--- config.mk ---
export PLATFORM = ihp-sg13g2
export DESIGN_NAME = fifo_wr_arbiter
export DESIGN_NICKNAME = d
export VERILOG_FILES = /design/src/rtl/fifo_arb_pkg.sv /design/src/rtl/rr_arb_pick.sv /design/src/rtl/fifo_wr_arbiter.sv
export SDC_FILE = /design/constraint.sdc
export NUM_CORES = 1
export LEC_CHECK = 0
export BUFFER_PORTS_ARGS = -buffer_cell sg13g2_buf_2
export CELL_PAD_IN_SITES_DETAIL_PLACEMENT = 1
export CELL_PAD_IN_SITES_GLOBAL_PLACEMENT = 1
export CORE_ASPECT_RATIO = 1.75
export CORE_MARGIN = 18
export CORE_UTILIZATION = 30
export DETAILED_ROUTE_END_ITERATION = 16
export GPL_ROUTABILITY_DRIVEN = 0
export GPL_TIMING_DRIVEN = 0
export PLACE_DENSITY_LB_ADDON = 0.1
export SETUP_SLACK_MARGIN = 0.2
export SYNTH_ARGS = -nofsm -noshare
export SYNTH_HDL_FRONTEND = slang
export SYNTH_HIERARCHICAL = 1
export SYNTH_SLANG_ARGS = --single-unit
--- constraint.sdc ---
create_clock -name clk -period 3.45 [get_ports clk]
set_input_delay 0.1725 -clock clk [delete_from_list [all_inputs] [get_ports clk]]
set_output_delay 0.1725 -clock clk [all_outputs]
set_load 0.1 [all_outputs]
--- src/rtl/fifo_arb_pkg.sv ---
// Shared defaults and helpers for the FIFO write arbiter slice.
package fifo_arb_pkg;

  localparam int DEF_NUM_REQ = 4;
  localparam int DEF_DATA_W  = 4;
  localparam int DEF_CNT_W   = 16;

  localparam int IDX_W = $clog2(DEF_NUM_REQ);

  // Value at which an accepted-word counter stops counting (all ones).
  localparam logic [DEF_CNT_W-1:0] CNT_SAT = '1;

  // Advance a requester index by one, wrapping back to zero after n-1.
  function automatic int wrap_inc(input int idx, input int n);
    return (idx + 1 >= n) ? 0 : idx + 1;
  endfunction

endpackage

--- src/rtl/rr_arb_pick.sv ---
// Combinational round-robin picker: rotate the request vector so the
// priority pointer sits at bit 0, take the lowest set bit, then rotate the
// winning position back into requester numbering.
module rr_arb_pick #(
  parameter int N  = 4,
  parameter int IW = $clog2(N)
) (
  input  logic [N-1:0]  req,
  input  logic [IW-1:0] ptr,
  output logic [N-1:0]  gnt,
  output logic [IW-1:0] gnt_idx,
  output logic          any
);

  logic [N-1:0]  rotated;
  logic [IW-1:0] hit;
  logic [IW:0]   sum;

  // Rotate by ptr, scan for the first requester, and undo the rotation.
  always_comb begin
    rotated = '0;
    hit     = '0;
    any     = 1'b0;
    sum     = '0;
    gnt     = '0;
    gnt_idx = '0;

    for (int k = 0; k < N; k++) begin
      rotated[k] = req[IW'((k + int'(ptr)) % N)];
    end

    // Walk downward so the lowest set bit is the one left in hit.
    for (int k = N - 1; k >= 0; k--) begin
      if (rotated[k]) begin
        hit = IW'(k);
        any = 1'b1;
      end
    end

    sum = {1'b0, hit} + {1'b0, ptr};
    if (sum >= (IW + 1)'(N)) begin
      sum = sum - (IW + 1)'(N);
    end
    gnt_idx = sum[IW-1:0];

    if (any) begin
      gnt = N'(1) << gnt_idx;
    end
  end

endmodule

--- src/rtl/fifo_wr_arbiter.sv ---
// Round-robin write arbiter feeding one FIFO write port from several
// valid/ready producers through a single-entry output stage, with
// saturating per-requester accepted-word counters for debug readback.
module fifo_wr_arbiter
  import fifo_arb_pkg::*;
#(
  parameter int NUM_REQ = DEF_NUM_REQ,
  parameter int DATA_W  = DEF_DATA_W,
  parameter int CNT_W   = DEF_CNT_W
) (
  input  logic                         clk,
  input  logic                         rst,
  input  logic [NUM_REQ-1:0]           req_valid,
  input  logic [NUM_REQ*DATA_W-1:0]    req_data,
  output logic [NUM_REQ-1:0]           req_ready,
  output logic                         fifo_wr_en,
  output logic [DATA_W-1:0]            fifo_wr_data,
  input  logic                         fifo_full,
  output logic [$clog2(NUM_REQ)-1:0]   grant_id,
  input  logic [$clog2(NUM_REQ)-1:0]   cnt_sel,
  output logic [CNT_W-1:0]             cnt_value
);

  localparam int IW = $clog2(NUM_REQ);
  localparam logic [CNT_W-1:0] CNT_MAX = '1;

  logic              out_valid;
  logic [DATA_W-1:0] out_data;
  logic [IW-1:0]     ptr;
  logic [CNT_W-1:0]  count [NUM_REQ];

  logic [NUM_REQ-1:0] pick_gnt;
  logic [IW-1:0]      pick_idx;
  logic               pick_any;
  logic               load;
  logic               take;
  logic [DATA_W-1:0]  sel_data;
  logic [IW-1:0]      ptr_next;

  rr_arb_pick #(
    .N  (NUM_REQ),
    .IW (IW)
  ) u_pick (
    .req     (req_valid),
    .ptr     (ptr),
    .gnt     (pick_gnt),
    .gnt_idx (pick_idx),
    .any     (pick_any)
  );

  // The FIFO takes the staged word on the same edge whenever it is not full.
  assign fifo_wr_en   = out_valid & ~fifo_full;
  assign fifo_wr_data = out_data;

  // The stage can accept a new word when empty or draining this cycle.
  assign load = ~out_valid | ~fifo_full;

  // Accept the winner only when the stage has room and reset is released.
  always_comb begin
    req_ready = '0;
    if (load && pick_any && !rst) begin
      req_ready = pick_gnt;
    end
  end

  assign take = |req_ready;

  // Select the winning requester's word and the pointer that follows it.
  always_comb begin
    sel_data = '0;
    for (int i = 0; i < NUM_REQ; i++) begin
      if (pick_idx == IW'(i)) begin
        sel_data = req_data[i*DATA_W +: DATA_W];
      end
    end
    ptr_next = IW'(wrap_inc(int'(pick_idx), NUM_REQ));
  end

  // Output stage and priority pointer; both freeze while the FIFO backs up.
  always_ff @(posedge clk) begin
    if (rst) begin
      out_valid <= 1'b0;
      out_data  <= '0;
      grant_id  <= '0;
      ptr       <= '0;
    end else if (load) begin
      if (take) begin
        out_valid <= 1'b1;
        out_data  <= sel_data;
        grant_id  <= pick_idx;
        ptr       <= ptr_next;
      end else begin
        out_valid <= 1'b0;
      end
    end
  end

  // Count accepted words per requester, sticking at all ones.
  always_ff @(posedge clk) begin
    if (rst) begin
      for (int i = 0; i < NUM_REQ; i++) begin
        count[i] <= '0;
      end
    end else begin
      for (int i = 0; i < NUM_REQ; i++) begin
        if (req_ready[i] && count[i] != CNT_MAX) begin
          count[i] <= count[i] + 1'b1;
        end
      end
    end
  end

  // Registered debug readback; selects past the last requester read zero.
  always_ff @(posedge clk) begin
    if (rst) begin
      cnt_value <= '0;
    end else if (int'(cnt_sel) < NUM_REQ) begin
      cnt_value <= count[cnt_sel];
    end else begin
      cnt_value <= '0;
    end
  end

endmodule

Word-level counts from Yosys, hierarchy flattened
Memory sizes are Yosys's and may differ from the RTL's. A register that Yosys moved wholly into a read port is not among the register bits.
Cells that the tools add are included.
Widths: inputs -> output; s select.
- flip-flop bits (word level): 9
- RAM bits: 64
- input bits: 25
- output and inout port bits: 27
- word-level logic and storage cells: 94
- memories kept: 1
- $add $sub $neg: 10
- magnitude comparators: 6
- eq/ne operators: 7
- shifts and indexed selects: 1
- multiplexer cells: 47
- bitwise gates (word level): 8
- reductions and logical operators: 10
- memories (name ; depth ; width ; rd ports ; clocked after Yosys merged registers in ; write ports ; RTL line ; source):
    count ; 4 ; 16 ; 5 ; 1 ; 4 ; fifo_wr_arbiter.sv:30 ; logic [CNT_W-1:0] count [NUM_REQ];
- operator list (cell ; count):
    $add 16x1->16 const B ; 4
    $mux 16 ; 4
    $ne 16x16->1 const B ; 4
    $mux 1 ; 27
    $mux 4 ; 6
    $lt 2x4->1 const B ; 4
    $mux 2 ; 6
    $bmux 1 s2 ; 4
    $ge 3x3->1 const B ; 2
    $logic_and 1x1->1 ; 6
    $or 1x1->1 ; 5
    $add 2x2->2 const A ; 2
    $eq 2x2->1 const B ; 2
    $reduce_or 4->1 ; 1
    $shl 1x2->4 const A ; 1
    $add 2x1->3 const B ; 1
    $add 2x2->3 ; 1
    $add 1x2->2 const A ; 1
    $eq 2x1->1 const B ; 1
    $logic_not 2->1 ; 1
    $not 1->1 ; 2
    $reduce_and 2->1 ; 1
    $sub 2x1->2 const B ; 1
    $and 1x1->1 ; 1
    $logic_not 1->1 ; 1

Depth between registers and ports, before layout
Gate-level depths: netlist of the first run.
- depth in word-level cells: 19
- gate-level depth with buffers: 11
- gate-level depth less buffers: 9

Modules after synthesis
The synthesis of the first run kept the hierarchy.
- by module, submodules not included (module ; times used ; cells an instance ; area each (µm²)):
    fifo_wr_arbiter ; 1 ; 552 ; 9454.7
    rr_arb_pick ; 1 ; 36 ; 348.3

Worst setup path after synthesis of the first run
Ideal clock, no wire load.
- path type: in2reg
- start point: in req_valid[0]
- end point: reg grant_id[0]
- arrival time: 1.331 ns
- data required time: 3.324 ns
- slack: 1.993 ns
- stages: 9
- path buffers: 2
- cells stage by stage: buf_8 > or4_1 > nor2b_2 > nand3_1 > buf_4 > inv_2 > nor4_2 > nand2_1 > a21oi_1
- RTL lines (what ; RTL line ; source):
    from (decl) ; fifo_wr_arbiter.sv:13 ; input logic [NUM_REQ-1:0] req_valid,
    $bmux 1 s2 ; rr_arb_pick.sv:29 ; rotated[k] = req[IW'((k + int'(ptr)) % N)];
    $mux 1 (implied by the code) (2 in series) ; rr_arb_pick.sv:29 ;
    $mux 1 (3 in series) ; rr_arb_pick.sv:34 ; if (rotated[k]) begin
    $mux 1 * ; rr_arb_pick.sv:34 ;
    via pick_any ; fifo_wr_arbiter.sv:34 ; logic pick_any;
    $logic_and 1x1->1 (2 in series) ; fifo_wr_arbiter.sv:61 ; if (load && pick_any && !rst) begin
    $mux 4 * ; fifo_wr_arbiter.sv:61 ;
    via req_ready[2] ; fifo_wr_arbiter.sv:15 ; output logic [NUM_REQ-1:0] req_ready,
    $reduce_or 4->1 * ; fifo_wr_arbiter.sv:66 ; assign take = |req_ready;
    $reduce_and 2->1 (no source line) * ; - ;
    to (signal assigned) ; fifo_wr_arbiter.sv:90 ; grant_id <= pick_idx;
    to (decl) ; fifo_wr_arbiter.sv:19 ; output logic [$clog2(NUM_REQ)-1:0] grant_id,
Mark *: on every way through the listed nets, which the timed path passes. The rest lies on a longest branch. The select of a mux whose other input is x is not followed.
A chain may end at the register's enable or synchronous reset.

Final worst setup path of the first run
- start point: reg ptr[1]
- end point: out req_ready[1]
- longest elaborated chain between the ends: 14
- ends and longest elaborated chain (what ; RTL line ; source):
    from (decl) ; fifo_wr_arbiter.sv:29 ; logic [IW-1:0] ptr;
    from (signal assigned) ; fifo_wr_arbiter.sv:91 ; ptr <= ptr_next;
    $add 2x2->2 ; rr_arb_pick.sv:29 ;
    $bmux 1 s2 ; rr_arb_pick.sv:29 ;
    $mux 1 (implied by the code) (2 in series) ; rr_arb_pick.sv:29 ;
    $mux 2 (4 in series) ; rr_arb_pick.sv:34 ;
    $add 2x2->3 ; rr_arb_pick.sv:40 ; sum = {1'b0, hit} + {1'b0, ptr};
    $ge 3x3->1 / $sub 2x1->2 (equally long branches) ; rr_arb_pick.sv:41, rr_arb_pick.sv:42 ;
    $mux 2 ; rr_arb_pick.sv:41 ; if (sum >= (IW + 1)'(N)) begin
    $shl 1x2->4 ; rr_arb_pick.sv:47 ; gnt = N'(1) << gnt_idx;
    $mux 4 * ; rr_arb_pick.sv:46 ; if (any) begin
    via pick_gnt[1] ; fifo_wr_arbiter.sv:32 ; logic [NUM_REQ-1:0] pick_gnt;
    $mux 4 * ; fifo_wr_arbiter.sv:61 ;
    to (decl) ; fifo_wr_arbiter.sv:15 ;
Marked as above.

==> results.md, run 1 <==
- Status: finished with violations
- WHS Path Cells: 3
- # clock sinks: 89
- Final Critical Period: 2070 ps
- Top delay family on crit path: buffers and inverters
- Grt total ovfl: 0
- ANT cells: 0
- Area taken by multi-input logic gates: 0.00456 mm^2
- Final WL: 24200 um
- Share of layout cells above drive strength 1: 0.159
- Slew HR: 0.874
- Die W: 173 um
- Critical path endpoint category: output pin
- Routed length per instance: 31.5 um
- Maximum VDD drop: 4.80 mV
- Most frequent cells in the layout: 89 x dfrbpq_1, 89 x tiehi, 72 x o21ai_1
- Leakage: 1280 nW
- DRT Pass-1 Iters: 4
- Post-Route Skew: 8.22 ps
- Setup tns final: 0 ps
- Final WS setup: 1380 ps
- Power density cells: 245 mW/mm^2
- PortBufs: 47
- Worst Hold Launch: fifo_full
- Worst slew pin tran: 317 ps
- Yosys reg bits: 89
- Post-Syn Instances: 588
- WP data required: 3280 ps
- Final Max Tran Viols: 0
- Ports: 52
- Initial antenna violation count: 0
- Top_reg_cell synth: dfrbpq_1
- Number of global-route vias before repair: 4809
- Pwr Total: 2.89 mW
- Die Y: 275 um
- Clock Power Share: 0.363
- Later-pin clock latency in the skew report: 310 ps
- Yosys cell types: 37
- RSZ-0062 raised after global routing: false
- Area post-placement: 0.0110 mm^2
- Initial DRC Count: 273
- Clock slew at reported path FFs: 30 ps
- Num CTS Buffers: 17
- Post-DP HPWL: 19300 um
- Global-route wire length before repair: 36500 um
- Crit share post-route: 0.599
- Core Area: 0.0325 mm^2
- Maximum clock rate: 484 MHz
- Crit path max-delay cell type: buf_2
- CTS tree: built
- # Max-Cap Violations: 0
- Clock Path Buffers: 2
- Sw Ratio: 0.209
- Pre-CTS WS: 1470 ps
- GRT Total Usage: 0.0701
- P&R area growth vs syn: 20.5%
- Slowest stage delay, CP: 270 ps
- FP Rows: 63
- Yosys warns: 4
- Data arrival, critical path: 1890 ps
- Root Buffer: buf_8
- H-tree depth: 4
- Hold endpoint: out_valid
- # fillers: 2323
- FF-to-FF End: ptr[0]
- TAP cells: 0
- R2R depth: 13
- Post-CTS Setup Inserts: 0
- Post-CTS Hold Fix Bufs: 0
- Avg Vias per Cell: 6.27
- Crit start category: flop
- Initial core utilization: 0.302
- Total Die Area: 0.0475 mm^2
- Pint: 2.28 mW
- Final setup violation count: 0
- Worst Path Buf+Inv: 7
- R2R Path Start: ptr[1]
- Setup CP Type: reg2out
- Syn_area_per_cell: 16.7 um^2
- DRT antenna net count: 0
- FF/Latch Area: 0.00436 mm^2
- Post-cts sizing count: 0
- Critical Path Fanout Max: 8
- Residual DRC: 0
- Pin count of the biggest net entering global routing: 17
- Reg2Reg Setup Slack: 1610 ps
- Final hold vios: 0
- Seq pwr share: 0.505
- Failing checks: max-fanout violations
- Max-fanout violation count: 1
- Min-delay worst type: in2reg
- Mapped Area: 0.00980 mm^2
- Design area: 0.0118 mm^2
- Seq/Total Area, Yosys: 0.445
- NumNets Final: 788
- Via count: 4813
- CP Cell Sequence: buf_1, a21o_1, a21oi_1, nand3_1, buf_2, buf_1, inv_2, buf_2, buf_1, buf_2
- Net Switching: 0.605 mW
- Gate power share: 0.132
-- tightest hold or removal path, delay by kind of cell --
kind | cells | cell delay, ps
buffers and inverters | 1 | 60
AOI/OAI and AO/OA | 1 | 80
and+or+nand+nor | 1 | 70
-- kinds of logic after synthesis --
| logic type | count (synthesis) | synth area share |
|---|---|---|
| flip-flops | 89 | 0.445 |
| AO/OA/AOI/OAI | 150 | 0.152 |
| multiplexers | 23 | 0.0833 |
| XOR/XNOR | 10 | 0.0148 |
| AND/OR/NAND/NOR | 220 | 0.215 |
| buffers and inverters | 95 | 0.0898 |
| other | 1 | 0.000740 |
-- area by class of cell --
class	count	area share
inverters	33	0.0172
repair buffers	68	0.0490
multi-input cells	403	0.386
clock buffers	17	0.0635
clock inverters	7	0.00323
flip-flops and latches	89	0.369
tie cells	89	0.0547
plain buffers	62	0.0573
-- metal layers --
metal   vias up  GRT usage  wire length (um)
Metal5        -          0                 0
Metal4        0   0.000275               633
Metal3      101     0.0926              9010
Metal2     2272      0.197             14500
Metal1     2440          -                 -
-- sequential cells by signal, indices dropped and copies added (netlist names) --
register,count
cnt_value,16
fifo_wr_data,4
ptr,2
grant_id,2
out_valid,1
count,64
-- power groups by stage --
stage | sequential (mW) | clock (mW) | combinational [mW]
4_1_cts | 1.46 | 1.08 | 0.383
6_report | 1.46 | 1.05 | 0.381
3_3_place_gp | 1.48 | 0 | 0.360
3_5_place_dp | 1.47 | 0 | 0.382
5_1_grt | 1.46 | 1.12 | 0.415
2_1_floorplan | 1.52 | 0 | 0.233
-- cell usage after synthesis, types with 4 or more instances --
cell / number / area share
nor2b_1: 5 / 0.0046
a21o_1: 29 / 0.038
nor4_1: 6 / 0.0067
nand2b_1: 7 / 0.0065
and2_1: 28 / 0.026
a22oi_1: 5 / 0.0055
buf_8: 7 / 0.017
mux4_1: 20 / 0.078
nor3_1: 21 / 0.019
o21ai_1: 72 / 0.067
and3_1: 8 / 0.010
nor4_2: 4 / 0.0089
nor2_1: 23 / 0.017
nand4_1: 22 / 0.024
nand3_1: 34 / 0.031
nand2_1: 42 / 0.031
and4_1: 10 / 0.015
dfrbpq_1: 89 / 0.44
buf_4: 10 / 0.015
a21oi_1: 41 / 0.038
buf_1: 23 / 0.017
buf_2: 22 / 0.020
inv_2: 4 / 0.0030
inv_1: 26 / 0.014
xor2_1: 8 / 0.012
-- metrics by stage --
step / utilization / hold slack [ps] / std cells
finish: 0.364 / 129 / 768
global route: 0.364 / 113 / 768
CTS: 0.364 / 120 / 768
detailed placement: 0.339 / 289 / 744
global placement: 0.335 / 284 / 723
floorplan: - / 280 / 676
-- worst max-delay path by stage --
stage / start / depth (start not counted) / end
after floorplan: req_valid[0] / 9 / grant_id[0]
after global placement: req_valid[3] / 9 / fifo_wr_data[1]
after detailed placement: req_valid[0] / 13 / fifo_wr_data[0]
after CTS: ptr[1] / 10 / req_ready[1]
after global routing: ptr[1] / 10 / req_ready[1]
final: ptr[1] / 10 / req_ready[1]
No activity file was read; power rests on OpenSTA's default activity.
==> inputs of run 2 (changes only) <==
clock period = 1.9 ns   (was 3.45 ns; I/O delays follow)
==> run 2 against run 1 <==
The flow still finishes with violations (max-fanout violations). Setup slack worse by 1000 ps. First-iteration DRC count is 11% lower. Register-to-register slack worse by 1300 ps. Clock skew hardly changed. Die area stayed put. Combinational power is 91% higher. Critical endpoint is now fifo_wr_data[1]. Largest power group unchanged. Highest routed layer is now Metal5.
==> results.md, run 2 (same netlist as run 1, synthesis figures left out) <==
- Status: finished with violations
- Failing checks: max-fanout violations
- Min-delay worst type: in2reg
- Later-pin clock latency in the skew report: 310 ps (about the same)
- Initial DRC Count: 242 (-11%)
- Number of global-route vias before repair: 4817 (+0.17%)
- Clock slew at reported path FFs: 30 ps (about the same)
- Routed length per instance: 31.3 um (-0.68%)
- Critical Path Fanout Max: 8 (unchanged)
- TAP cells: 0 (unchanged)
- Final Critical Period: 1550 ps
- Most common cell after layout, fill and taps aside: tiehi
- Setup CP Type: reg2reg
- Post-CTS Hold Fix Bufs: 0 (unchanged)
- ANT cells: 0 (unchanged)
- Hold_ws: 52.7 ps (-76.8 ps)
- Global-route wire length before repair: 36500 um (+0.16%)
- Total Die Area: 0.0475 mm^2 (unchanged)
- Maximum clock rate: 645 MHz
- Leakage: 1270 nW (-0.73%)
- WHS Path Cells: 3 (unchanged)
- Placed insts: 744 (unchanged)
- R2R Path Start: ptr[0]
- Slew HR: 0.867 (-0.00611)
- Pin count of the biggest net entering global routing: 17 (unchanged)
- Fin cells: 777 (+1.2%)
- Share of layout cells above drive strength 1: 0.175 (+0.0162)
- Final setup violation count: 0 (unchanged)
- Power density cells: 439 mW/mm^2 (+79%)
- Worst Hold Launch: fifo_full
- Critical path endpoint category: flop
- RSZ-0062 raised after global routing: true
- Max-fanout violation count: 1 (unchanged)
- Via count: 4842 (+0.60%)
- Avg Vias per Cell: 6.23 (-0.56%)
- Largest Register: count
- Initial core utilization: 0.302 (unchanged)
- Final Max Tran Viols: 0 (unchanged)
- Final hold vios: 0 (unchanged)
- Crit start category: flop
- Crit. Startpoint: ptr[0]
- WP data required: 2070 ps (-1210 ps)
- Post-Route Skew: 8.01 ps (-0.215 ps)
- DRT Pass-1 Iters: 4 (unchanged)
- Num CTS Buffers: 17 (unchanged)
- Core Area: 0.0325 mm^2 (unchanged)
- DRT antenna net count: 0 (unchanged)
- Crit share post-route: 0.817
- FP Rows: 63 (unchanged)
- Post-DP HPWL: 19300 um (unchanged)
- R2R depth: 13 (unchanged)
- Die W: 173 um (unchanged)
- Max reg flops: 64 (unchanged)
- P&R area growth vs syn: 22.7%
- Grt total ovfl: 0 (unchanged)
- Data arrival, critical path: 1730 ps (-160 ps)
- Initial antenna violation count: 0 (unchanged)
- Root Buffer: buf_8
- PortBufs: 47 (unchanged)
- # Max-Cap Violations: 0 (unchanged)
- Most frequent cells in the layout: 89 x tiehi, 88 x dfrbpq_1, 72 x buf_2, 72 x o21ai_1, 43 x buf_1
- Reg2Reg Setup Slack: 350 ps (-1260 ps)
- Maximum VDD drop: 8.75 mV (+82%)
- Residual DRC: 0 (unchanged)
- Ports: 52 (unchanged)
- CTS tree: built
- GRT Total Usage: 0.0702 (+0.000124)
- # clock sinks: 89 (unchanged)
- Final WL: 24300 um (+0.48%)
- Die Y: 275 um (unchanged)
- H-tree depth: 4 (unchanged)
- Clock Path Buffers: 2 (unchanged)
- NumNets Final: 797 (+1.1%)
- Worst slew pin tran: 332 ps (+15.3 ps)
==> run 2: layout make-up <==
type | instances | area (um^2)
clock buffer | 17 | 749
timing repair buffer | 77 | 780
clock inverter | 7 | 38.1
multi-input combinational | 403 | 4580
buffer | 62 | 677
fill | 2313 | 20400
tie | 89 | 646
inverter | 33 | 203
sequential | 89 | 4360
==> run 2: power breakdown <==
part,switching [mW],total (mW),internal (mW)
combinational,0.447,0.728,0.281
clock,0.631,1.90,1.27
sequential,0.0276,2.65,2.62
total,1.11,5.28,4.18
==> run 2: timing repair <==
action | in CTS | in global routing
setup buffers | 1 | 8
endpoints found under the setup margin | 21 | 35
pin swaps | 1 | 2
hold endpoints to repair | 0 | 0
gates resized for setup | 13 | 14
==> run 2: per-stage QoR <==
step / utilization / setup slack, ps / cell area [um^2] / setup TNS (ps) / power (mW)
global route: 0.371 / 182 / 12000 / 0 / 5.49
global placement: 0.335 / 214 / 10900 / 0 / 3.33
finish: 0.371 / 349 / 12000 / 0 / 5.28
detailed placement: 0.339 / -6.75 / 11000 / -6.75 / 3.37
floorplan: - / 514 / 10400 / 0 / 3.18
CTS: 0.366 / 189 / 11900 / 0 / 5.32
==> run 2: per-layer routing <==
layer   GRT usage  routed length, um
Metal4   0.000275                575
Metal2      0.197              14700
Metal5          0                  3
Metal3     0.0927               8990
==> run 2: worst max-delay path, stage by stage, from the launching register on <==
cell      delay (ps)
dfrbpq_2         220
inv_2             80
a21oi_1           90
nor2_1            90
nor2b_2           50
nand3_1           40
buf_4            130
inv_2             40
buf_4             80
buf_8             90
nor4_2           180
buf_4            180
nand2_1           70
a21oi_1           70
==> run 2: final timing paths <==
check	to
setup / recovery	fifo_wr_data[1]
hold / removal	out_valid
setup reg to reg	fifo_wr_data[1]
hold reg to reg	grant_id[1]
